$ cat src/rtl/conv_mask_mac_p_if.sv
// Sample/result bus for conv_mask_mac_p.
//
// Handshake: the engine is always ready. A (a, b) pair is accepted on every
// rising clk edge where act=1; there is no back-pressure. result_valid is a
// one-cycle strobe with no ready; result keeps its value between strobes.
// c_i reports the tap slot the next accepted pair will fill.
//
// The master drives samples (the producer); the slave is the engine.
interface conv_mask_mac_p_if #(
  parameter int DATA_W = 8,
  parameter int COEF_W = 8,
  parameter int ACC_W  = 21,
  parameter int IDX_W  = 4
);
  logic              act;
  logic [DATA_W-1:0] a;
  logic [COEF_W-1:0] b;
  logic [ACC_W-1:0]  result;
  logic              result_valid;
  logic [IDX_W-1:0]  c_i;

  // Sample producer side
  modport master (
    output act,
    output a,
    output b,
    input  result,
    input  result_valid,
    input  c_i
  );

  // Engine side
  modport slave (
    input  act,
    input  a,
    input  b,
    output result,
    output result_valid,
    output c_i
  );
endinterface

$ cat src/rtl/conv_mask_mac_p.sv
// conv_mask_mac_p: streaming multiply-accumulate for convolution masks.
//
// One (pixel, coefficient) pair per active cycle; TAPS products form one
// window sum, emitted (arithmetically shifted by SHIFT) with a single-cycle
// valid strobe two edges after the last tap is accepted.
//
// Build option: define CONV_MASK_SAT_EN to clamp the shifted sum to the
// pixel range [0, 2^DATA_W-1]. Without it the raw signed sum is emitted.
//
// Pipeline:
//   stage 1 (acceptance edge): product, first-tap and last-tap flags
//   stage 2 (next edge)      : accumulate; on last tap, load result + strobe
// Requirements on parameters: 2^IDX_W >= TAPS, ACC_W > DATA_W and
// ACC_W >= DATA_W+COEF_W+1 (product fits the accumulator).
module conv_mask_mac_p #(
  parameter int DATA_W = 8,
  parameter int COEF_W = 8,
  parameter int TAPS   = 9,
  parameter int IDX_W  = 4,
  parameter int ACC_W  = 21,
  parameter int SHIFT  = 0
) (
  input  logic                clk,
  input  logic                rst,
  conv_mask_mac_p_if.slave    bus
);

  localparam int PROD_W = DATA_W + COEF_W + 1;

  // Last tap index in counter width, used for wrap and last-flag detection.
  localparam logic [IDX_W-1:0] LAST_IDX = IDX_W'(TAPS - 1);

  // ---------------------------------------------------------------------
  // Product formation
  // ---------------------------------------------------------------------
  // The pixel is unsigned: prepend a zero so it can join a signed multiply
  // without being misread as negative.
  logic signed [DATA_W:0]   a_ext;
  logic signed [COEF_W-1:0] b_sgn;
  logic signed [PROD_W-1:0] prod_w;
  logic signed [ACC_W-1:0]  prod_ext;

  assign a_ext    = {1'b0, bus.a};
  assign b_sgn    = bus.b;
  // Both operands are sign-extended to the full product width first, so
  // the multiply is exact and lint sees matching widths.
  assign prod_w   = PROD_W'(a_ext) * PROD_W'(b_sgn);
  assign prod_ext = ACC_W'(prod_w);

  // ---------------------------------------------------------------------
  // State
  // ---------------------------------------------------------------------
  logic [IDX_W-1:0]        c_i_q;
  logic                    s1_valid;
  logic                    s1_first;
  logic                    s1_last;
  logic signed [ACC_W-1:0] s1_prod;
  logic signed [ACC_W-1:0] acc;
  logic [ACC_W-1:0]        result_q;
  logic                    valid_q;

  // ---------------------------------------------------------------------
  // Accumulate and output shaping
  // ---------------------------------------------------------------------
  logic signed [ACC_W-1:0] acc_next;
  logic signed [ACC_W-1:0] shifted;
  logic [ACC_W-1:0]        shaped;

  // A first-tap product replaces the running sum, so consecutive windows
  // never leak into each other even when they abut without a gap.
  assign acc_next = s1_first ? s1_prod : (acc + s1_prod);
  assign shifted  = acc_next >>> SHIFT;

`ifdef CONV_MASK_SAT_EN
  localparam logic signed [ACC_W-1:0] PIX_MAX = ACC_W'((1 << DATA_W) - 1);

  // Clamp to the pixel range so the result can feed a pixel path directly.
  always_comb begin
    shaped = shifted;
    if (shifted[ACC_W-1]) begin
      shaped = '0;
    end else if (shifted > PIX_MAX) begin
      shaped = PIX_MAX;
    end
  end
`else
  // Raw signed shifted sum; no clamp hardware in this build.
  always_comb begin
    shaped = shifted;
  end
`endif

  // ---------------------------------------------------------------------
  // Sequential logic
  // ---------------------------------------------------------------------

  // Tap counter: advances per accepted sample, wraps at TAPS-1, holds in gaps.
  always_ff @(posedge clk) begin
    if (rst) begin
      c_i_q <= '0;
    end else if (bus.act) begin
      if (c_i_q == LAST_IDX) begin
        c_i_q <= '0;
      end else begin
        c_i_q <= c_i_q + IDX_W'(1);
      end
    end
  end

  // Stage 1: capture the product and its position within the window.
  always_ff @(posedge clk) begin
    if (rst) begin
      s1_valid <= 1'b0;
      s1_first <= 1'b0;
      s1_last  <= 1'b0;
      s1_prod  <= '0;
    end else begin
      s1_valid <= bus.act;
      if (bus.act) begin
        s1_first <= (c_i_q == '0);
        s1_last  <= (c_i_q == LAST_IDX);
        s1_prod  <= prod_ext;
      end
    end
  end

  // Stage 2: accumulate; the last tap publishes the window and strobes valid.
  always_ff @(posedge clk) begin
    if (rst) begin
      acc      <= '0;
      result_q <= '0;
      valid_q  <= 1'b0;
    end else begin
      valid_q <= s1_valid && s1_last;
      if (s1_valid) begin
        acc <= acc_next;
        if (s1_last) begin
          result_q <= shaped;
        end
      end
    end
  end

  // ---------------------------------------------------------------------
  // Outputs
  // ---------------------------------------------------------------------
  assign bus.c_i          = c_i_q;
  assign bus.result       = result_q;
  assign bus.result_valid = valid_q;

endmodule

$ cat src/flat_wrapper.sv
// flat-port wrapper written by rule: the top's interface ports become plain ports
module conv_mask_mac_p_flat 
#(
  parameter int DATA_W = 8,
  parameter int COEF_W = 8,
  parameter int TAPS   = 9,
  parameter int IDX_W  = 4,
  parameter int ACC_W  = 21,
  parameter int SHIFT  = 0
)
  (clk, rst, bus_act, bus_a, bus_b, bus_result, bus_result_valid, bus_c_i);
  conv_mask_mac_p_if #(.DATA_W(DATA_W), .COEF_W(COEF_W), .ACC_W(ACC_W), .IDX_W(IDX_W)) bus_i ();
  input  logic clk;
  input  logic rst;
  input wire logic [$bits(bus_i.act)-1:0] bus_act;
  input wire logic [$bits(bus_i.a)-1:0] bus_a;
  input wire logic [$bits(bus_i.b)-1:0] bus_b;
  output wire logic [$bits(bus_i.result)-1:0] bus_result;
  output wire logic [$bits(bus_i.result_valid)-1:0] bus_result_valid;
  output wire logic [$bits(bus_i.c_i)-1:0] bus_c_i;
  assign bus_i.act = bus_act;
  assign bus_i.a = bus_a;
  assign bus_i.b = bus_b;
  assign bus_result = bus_i.result;
  assign bus_result_valid = bus_i.result_valid;
  assign bus_c_i = bus_i.c_i;
  conv_mask_mac_p #(.DATA_W(DATA_W), .COEF_W(COEF_W), .TAPS(TAPS), .IDX_W(IDX_W), .ACC_W(ACC_W), .SHIFT(SHIFT)) u_core (.clk(clk), .rst(rst), .bus(bus_i));
endmodule
$ cat config.mk
export PLATFORM = asap7
export DESIGN_NAME = conv_mask_mac_p_flat
export DESIGN_NICKNAME = d
export VERILOG_FILES = /design/src/rtl/conv_mask_mac_p_if.sv /design/src/rtl/conv_mask_mac_p.sv /design/src/flat_wrapper.sv
export SDC_FILE = /design/constraint.sdc
export NUM_CORES = 1
export LEC_CHECK = 0
export ABC_AREA = 1
export BUFFER_PORTS_ARGS = -buffer_cell BUFx2_ASAP7_75t_R
export CAP_MARGIN = 20
export CORE_UTILIZATION = 45
export CORNER = TC
export DETAILED_ROUTE_END_ITERATION = 7
export GPL_TIMING_DRIVEN = 1
export PLACE_DENSITY_LB_ADDON = 0.08
export SLEW_MARGIN = 20
export SYNTH_ARGS = -nofsm -noshare
export SYNTH_HDL_FRONTEND = slang
export SYNTH_SLANG_ARGS = --single-unit
$ cat constraint.sdc
# times in ps, capacitances in fF
create_clock -name clk -period 820 [get_ports clk]
set_clock_uncertainty 5 [all_clocks]
set_input_delay 0 -clock clk [delete_from_list [all_inputs] [get_ports clk]]
set_output_delay 0 -clock clk [all_outputs]
set_load 2 [all_outputs]
==> impl_metrics.ini, run 1 <==
[timing]
relSlewSlack = 0.371
post-route-period-util = 0.622
maxSlewViolCount = 0
rsz0062_at_grt = no
setup_violations = 0
hold_viol_final = 0
min_period_ps = 510
setup_tns_ps = 0
clock.fmax_mhz = 1960
tightest_slew_ps = 201

[synthesis]
ys_warn_count = 1
synth_nets = 828
syn-instance-count = 772
yosys.area.top_type = DFFHQNx1
synth_ff_type = DFFHQNx1
synth_area_um2 = 88.0
synthTopCellsByArea = DFFHQNx1 22%, XOR2x2 9.5%, FAx1 8.6%
synth.top_cell.area_share = 0.219
yosysMostFrequentCell = INVx1
ys_seq_area_frac = 0.219
synth_area_per_cell_um2 = 0.114
yosys.cell_types.count = 35
async_reset_ff_frac = 0
synthTopCellsByCount = 151 x INVx1, 67 x AND2x2, 66 x DFFHQNx1
synth-seq-cells = 66

[routing]
wl_m2_um = 640
final_antenna_net_count = 0
dr_wl_m3_um = 751
vias = 5715
drtIter0Drc = 94
wl_m4_um = 64
drt-total-wl_mm = 1.49
drt-vias-per-instance = 6.27
route.detailed.drc = 0
drt-pass1-iter-count = 4
wl_per_cell_um = 1.63

[clocking]
clock_latency_ps = 65
clkTransAtPathRegs_ps = 25
cts_root_buffer = BUFx4
numCtsBuffers = 9
cts_buffer_depth = 2
tritoncts = built
cts_sinks = 66
h-tree-depth = 3

[floorplan]
die-area_um2 = 255
die_x_um = 16.0
coreArea_um2 = 192
die_h_um = 16.0
initial_core_util = 0.459
io_pins = 45
core.rowCount = 51

[final_layout]
seqCellArea_um2 = 19.2
layout.cells.non_filler = 912
nets = 861
antenna_cells = 0
multi_input_area_um2 = 58.8
finish.utilization = 0.496
drive_above_1_share = 0.349
area_growth_pct = 8.05
fillCellCount = 1060

[worst_setup_path]
critical_path.most_common_cell = FAx1
crit_chain = BUFx2, BUFx2, INVx3, NOR2x1, FAx1, INVx1, FAx1, INVx1, FAx1, INVx1, FAx1, NOR2x1, AO21x1, OA21x2, AO21x1, AOI211x1, NOR2x1, NAND2x1, AO21x1, XOR2x2, AOI21x1
cp_slowest_stage_delay_ps = 82
startpoint_type = primary input
required_ps = 864
cp_data_arrival_time_ps = 554
critPathSlowestCell = FAx1
path_max_fanout = 9
cp_top_family = adder cells
r2r_slack_ps = 393
critPathCaptureType = flop
cp_num_buf_inv = 6
critical_path_class = primary input to flop

[run]
maxCapViolations = 0

[power]
power_density_mw_per_mm2 = 5030
p_total_mw = 0.478
vdd_ir_drop_max_v = 0.00141
p_leak_nw = 80.4

[global_routing]
grt_overflow_total = 0
grt_pass1_wl_mm = 2.55
grt_pass1_vias = 5672
grt_usage = 0.0738
grt_max_degree = 30

[placement]
place_congestion = 0.519
dpl.hpwl_mm = 1.19
numPortBuffers = 44
dp_cells = 881

[min_path]
min_path_type = primary input to flop

[run_status]
status = finished, final reports clean
-- where the power goes --
group | switching, mW | internal (mW) | total, mW
registers | 0.0117 | 0.109 | 0.120
logic | 0.125 | 0.129 | 0.253
clock network | 0.0404 | 0.0635 | 0.104
total | 0.177 | 0.301 | 0.478
-- layout make-up --
cell class | instances | area share
well taps | 102 | 0.0313
clock inverters | 3 | 0.00353
clock buffers | 13 | 0.0256
multi-input cells | 513 | 0.618
inverters | 153 | 0.0708
repair buffers | 62 | 0.0480
flip-flops and latches | 66 | 0.202
-- logic make-up after synthesis --
kind of cell,count (synthesis),share of synthesized area
xor+xnor,73,0.134
fa+ha+maj,38,0.0873
buf+inv,193,0.113
compound gates,205,0.245
simple gates,197,0.202
flops,66,0.219
-- per-layer routing --
layer,global-route usage,share of wire,up-vias
M2,0.169,0.43,3188
M1,-,-,2358
M3,0.154,0.51,140
M5,0.0182,0.019,0
M4,0.0147,0.043,29
M6,0,0,0
M7,0,0,-
-- registers in the layout, summed over array words and instances (netlist names) --
name                     cells
u_core.s1_valid              1
u_core.acc                  21
u_core.bus.result_valid      1
u_core.bus.c_i               4
u_core.s1_first              1
u_core.s1_prod              16
u_core.bus.result           21
u_core.s1_last               1
-- final timing paths --
path                             start  depth (start not counted)                    to
setup / recovery              bus_b[7]                         21    u_core.s1_prod[14]
hold / removal                bus_a[0]                          4     u_core.s1_prod[0]
setup reg to reg     u_core.s1_prod[0]                         13        u_core.acc[17]
hold reg to reg   u_core.bus.result[8]                          2  u_core.bus.result[8]
-- worst reg2reg max path, stage by stage (launching register included) --
cell and delay (ps):
DFFHQNx1 69, NOR2x1 23, FAx1 52, INVx1 26, FAx1 42, NOR3x1 30
OAI21x1 23, AOI21x1 21, OAI21x1 24, AOI21x1 19, NOR2x1 17, XNOR2x1 24
AOI21x1 17, AOI21x1 18
-- stage by stage --
stage / instance area, µm² / hold slack, ps / setup slack, ps
2_1_floorplan: 88.0 / 5.42 / 283
3_3_place_gp: 91.2 / 32.7 / 254
3_5_place_dp: 91.2 / 33.0 / 248
4_1_cts: 95.1 / 2.28 / 304
5_1_grt: 95.1 / 2.75 / 274
6_report: 95.1 / 4.01 / 310
-- cell usage in the layout (no fill, tap or decap), types with 4 or more instances in the layout --
cell type and count:
AND2x2 67, AND3x1 9, AO21x1 62, AO32x1 6, AOI21x1 50, BUFx2 59, BUFx4 9, DFFHQNx1 66
FAx1 37, INVx1 151, NAND2x1 51, NOR2x1 58, OA211x2 11, OA21x2 53, OAI21x1 18, XNOR2x2 14
XOR2x1 4, XOR2x2 52
-- what timing repair did --
item / 4_1_cts / 5_1_grt
gates resized for setup: 0 / 0
hold buffers: 15 / 0
setup buffers: 0 / 0
endpoints found under the hold margin: 26 / 0
Power figures use the tool's default switching activity.
==> inputs of run 2 (changes only) <==
Clock period 820 ps to 510 ps, I/O delays scaled along.
==> run 2 against run 1 <==
- power rose by 62%
- sequential power rose by 62%
- first-iteration DRC count fell by 2.1%
- critical endpoint unchanged
- highest routed layer unchanged
- clock power rose by 22%
- via count rose by 0.87%
==> impl_metrics.ini, run 2 (synthesized netlist as in run 1, its figures left out) <==
[floorplan]
die_h_um = 16.0
io_pins = 45
coreArea_um2 = 192
initial_core_util = 0.459
die-area_um2 = 255
die_x_um = 16.0
core.rowCount = 51

[power]
p_seq_frac = 0.251
vdd_ir_drop_max_v = 0.00215
p_leak_nw = 85.0
power.switching_mw = 0.288
pwr-share-comb = 0.585
sw_frac_of_total = 0.372
power_frac_clock = 0.164
power_density_mw_per_mm2 = 7860
internal-power_mw = 0.487

[routing]
drt-vias-per-instance = 6.05
wl_per_cell_um = 1.56
final_antenna_net_count = 0
route.detailed.drc = 0
vias = 5765
drt-total-wl_mm = 1.49
drtIter0Drc = 92
drt-pass1-iter-count = 4

[final_layout]
area_growth_pct = 12.0
nets = 902
multi_input_area_um2 = 59.3
final_common_cell = INVx1
fillCellCount = 1040
finish.utilization = 0.514
seqCellArea_um2 = 19.2
drive_above_1_share = 0.382
antenna_cells = 0
final_cell_area_um2 = 98.5
final_cell_mix = 150 x INVx1, 66 x DFFHQNx1, 62 x AO21x1

[run_status]
status = finished, final reports clean

[timing]
clock.fmax_mhz = 2100
timing.hold.ws_ps = 3.96
relSlewSlack = 0.356
setup_violations = 0
tightest_slew_ps = 206
hold_viol_final = 0
setup_slack_ps = 34.1
min_period_ps = 476
setup_tns_ps = 0
maxSlewViolCount = 0
post-route-period-util = 0.933
rsz0062_at_grt = no

[run]
maxCapViolations = 0

[placement]
post_dp_cell_area_um2 = 95.8
place_congestion = 0.548
dpl.hpwl_mm = 1.23
numPortBuffers = 44
place_ws_ps = -33.3

[clocking]
numCtsBuffers = 9
postCtsSetupBuffers = 0
cts_buffer_depth = 2
h-tree-depth = 3
clkTransAtPathRegs_ps = 23
clock_latency_ps = 64
cts_sinks = 66
tritoncts = built
cts_root_buffer = BUFx4

[worst_setup_path]
crit_chain = BUFx2, BUFx2, INVx3, NOR2x1, FAx1, INVx1, FAx1, INVx1, FAx1, INVx1, FAx1, XNOR2x2, INVx2, AND2x2, AO21x1, AOI211x1, NOR2x1, NAND2x1, AO21x1, XOR2x2, AOI21x1
cp_data_arrival_time_ps = 520
critPathSlowestCell = FAx1
cp_num_buf_inv = 7
critical_path_class = primary input to flop
critPathCaptureType = flop
path_max_fanout = 4
required_ps = 554
startpoint_type = primary input
cp_top_family = adder cells
critical_path.most_common_cell = FAx1
cp_slowest_stage_delay_ps = 61

[global_routing]
grt_pass1_wl_mm = 2.56
grt_pass1_vias = 5881
grt_max_degree = 27
grt_overflow_total = 0
grt_usage = 0.0739

[min_path]
min_path_type = primary input to flop
==> run 2: power by group through the flow <==
stage | clock [mW] | combinational [mW] | sequential, mW
after floorplan | 0 | 0.389 | 0.196
after global placement | 0 | 0.453 | 0.200
after detailed placement | 0 | 0.455 | 0.201
after CTS | 0.130 | 0.457 | 0.194
after global routing | 0.134 | 0.478 | 0.196
final | 0.127 | 0.453 | 0.194
==> run 2: layout make-up <==
cell class,instances,area share
sequential,66,0.195
multi-input combinational,513,0.601
tap,102,0.0302
inverter,153,0.0685
timing repair buffer,103,0.0840
clock inverter,4,0.00355
clock buffer,12,0.0170
==> run 2: tightest hold or removal path, delay by kind of cell <==
family,cells,cell delay (ps)
AOI/OAI and AO/OA,1,23
buffers and inverters,3,63
==> run 2: repair_timing <==
action,CTS,global route
resized for setup,0,0
endpoints found under the hold margin,26,0
hold buffers,10,0
==> run 2: worst paths after layout <==
path / from / slack (ps) / to / cells after the start
setup / recovery: bus_b[7] / 34 / u_core.s1_prod[14] / 21
hold / removal: bus_a[0] / 4 / u_core.s1_prod[0] / 4
setup reg to reg: u_core.s1_prod[0] / 85 / u_core.acc[19] / 14
hold reg to reg: u_core.bus.result[18] / 61 / u_core.bus.result[18] / 2
==> run 2: per-stage QoR <==
stage / std cells / power [mW]
floorplan: 772 / 0.584
global placement: 927 / 0.653
detailed placement: 927 / 0.655
CTS: 953 / 0.781
global route: 953 / 0.807
finish: 953 / 0.774
==> run 2: metal layers <==
layer / wire length [µm] / GRT usage / vias to the layer above
M5: 30 / 0.0165 / 0
M2: 579 / 0.153 / 3140
M4: 65 / 0.0147 / 26
M1: - / - / 2441
M3: 812 / 0.170 / 158
M7: 0 / 0 / -
M6: 0 / 0 / 0
==> inputs of run 3 (changes only) <==
Settings changed: ABC_AREA 1 to 0.
==> run 3 against run 2 <==
- the flow now finishes with violations (setup timing)
- final cell count grew 0.52%
- global-route usage increased by 0.25 points
- clock-buffer cell count is 1 higher
- sequential share of layout area fell by 1.3 points
- design area is 7.3% higher
- combinational power barely moved
- worst setup slack got worse by 44 ps
- register-to-register slack got worse by 65 ps
- critical path depth stayed put
==> impl_metrics.ini, run 3 <==
[synthesis]
ys_warn_count = 1
synth_nets = 819
ys_seq_area_frac = 0.213
syn-instance-count = 763
synth-seq-cells = 66
synth_ff_type = DFFHQNx1
synth_area_um2 = 90.4
async_reset_ff_frac = 0
synthTopCellsByCount = 106 x INVx1, 85 x AND2x2, 66 x DFFHQNx1
yosysMostFrequentCell = INVx1
synth.top_cell.area_share = 0.213
yosys.cell_types.count = 33
synth_area_per_cell_um2 = 0.118
yosys.area.top_type = DFFHQNx1
synthTopCellsByArea = DFFHQNx1 21%, XNOR2x2 8.9%, FAx1 8.4%

[global_routing]
grt_pass1_wl_mm = 2.70
grt_usage = 0.0764
grt_overflow_total = 0
grt_max_degree = 34
grt_pass1_vias = 6111

[power]
vdd_ir_drop_max_v = 0.00262
sw_frac_of_total = 0.340
p_leak_nw = 100
internal-power_mw = 0.535
power_frac_clock = 0.181
power.switching_mw = 0.275
p_seq_frac = 0.257
pwr-share-comb = 0.562
power_density_mw_per_mm2 = 7660
p_total_mw = 0.810

[timing]
min_period_ps = 520
hold_viol_final = 0
maxSlewViolCount = 0
setup_violations = 1
relSlewSlack = 0.371
tightest_slew_ps = 201
post-route-period-util = 1.02
rsz0062_at_grt = yes
clock.fmax_mhz = 1920
setup_slack_ps = -9.57

[floorplan]
io_pins = 45
coreArea_um2 = 198
die_h_um = 16.2
die-area_um2 = 261
die_x_um = 16.2
initial_core_util = 0.457
core.rowCount = 52

[final_layout]
nets = 905
final_common_cell = INVx1
antenna_cells = 0
multi_input_area_um2 = 63.7
drive_above_1_share = 0.500
final_cell_mix = 105 x INVx1, 72 x AND2x2, 66 x DFFHQNx1
seqCellArea_um2 = 19.2
fillCellCount = 1034
area_growth_pct = 17.0

[clocking]
cts_sinks = 66
clkTransAtPathRegs_ps = 25
h-tree-depth = 3
clock_latency_ps = 64
tritoncts = built
numCtsBuffers = 9
cts_buffer_depth = 2
cts_root_buffer = BUFx4

[routing]
wl_m2_um = 609
drt-total-wl_mm = 1.58
route.top_layer_used = M5
wl_per_cell_um = 1.65
drt-pass1-iter-count = 4
wl_m4_um = 74
drt-vias-per-instance = 6.44
route.detailed.drc = 0
final_antenna_net_count = 0
dr_wl_m3_um = 855
vias = 6171
drtIter0Drc = 110

[run_status]
violations = setup timing
status = complete, but fails checks

[worst_setup_path]
cp_data_arrival_time_ps = 564
critPathCaptureType = flop
critical_path_class = primary input to flop
required_ps = 554
path_max_fanout = 5
startpoint_type = primary input

[placement]
place_ws_ps = -102
place_congestion = 0.559
numPortBuffers = 44
dpl.hpwl_mm = 1.27

[min_path]
min_path_type = primary input to flop

[run]
maxCapViolations = 0
-- run 3: logic make-up (layout without fill, tap and decap cells) --
logic type | after synthesis | in the layout | synth area share
DFF | 66 | 66 | 0.213
adders and majority gates | 65 | 65 | 0.124
and+or+nand+nor | 267 | 267 | 0.267
xor gates and xnor gates | 84 | 84 | 0.150
AOI/OAI and AO/OA | 126 | 126 | 0.152
buffers and inverters | 155 | 246 | 0.0933
-- run 3: metrics by stage --
step	TNS [ps]	hold slack (ps)	util	instances	instance area, µm²
floorplan	-188	18.8	-	763	91.9
global route	-38.7	1.68	0.534	958	106
finish	-9.57	4.06	0.534	958	106
detailed placement	-394	50.5	0.503	931	99.6
CTS	-13.9	1.17	0.527	955	104
global placement	-348	49.0	0.503	931	99.6
-- run 3: final cells by class --
cell class                      count  share of cell area
Timing Repair Buffer              123               0.120
Inverter                          107              0.0445
Clock buffer                       13              0.0200
Sequential cell                    66               0.182
Clock inverter                      3             0.00248
Tap cell                          104              0.0287
Multi-Input combinational cell    542               0.602
-- run 3: what timing repair did --
action	CTS	global route
setup buffers	3	3
setup endpoints to repair	3	4
resized for setup	39	27
endpoints found under the hold margin	15	0
gates cloned	0	0
hold buffers	5	0
pin swaps	31	29
-- run 3: layer usage --
layer  global-route usage  up-vias
M1                      -     2542
M2                  0.158     3419
M3                  0.174      173
M4                 0.0167       37
M5                 0.0191        0
M6                      0        0
M7                      0        -
-- run 3: worst max-delay path, stage by stage --
cell     delay [ps]
BUFx12f          15
AND2x4           20
XOR2x2           33
XNOR2x2          36
XNOR2x2          31
XNOR2x2          37
FAx1             45
INVx1            17
FAx1             22
INVx1            19
FAx1             25
MAJx2            35
MAJx2            31
MAJx2            29
MAJx2            32
OA21x2           25
OA21x2           23
OA22x2           26
XNOR2x2          26
OA21x2           24
NOR2x1           10
-- run 3: power groups by stage --
stage | Clock [mW] | Combinational, mW | Sequential, mW
3_5_place_dp | 0 | 0.442 | 0.215
6_report | 0.147 | 0.455 | 0.208
3_3_place_gp | 0 | 0.437 | 0.215
4_1_cts | 0.149 | 0.451 | 0.208
2_1_floorplan | 0 | 0.375 | 0.205
5_1_grt | 0.153 | 0.476 | 0.210
-- run 3: worst paths after layout --
| kind | start | depth (start not counted) | slack [ps] | endpoint |
|---|---|---|---|---|
| worst max-delay path | bus_b[3] | 21 | -10 | u_core.s1_prod[13] |
| worst min-delay path | bus_a[0] | 5 | 4 | u_core.s1_prod[0] |
| worst max register to register | u_core.s1_prod[1] | 14 | 19 | u_core.bus.result[19] |
| worst min register to register | u_core.bus.result[16] | 2 | 58 | u_core.bus.result[16] |
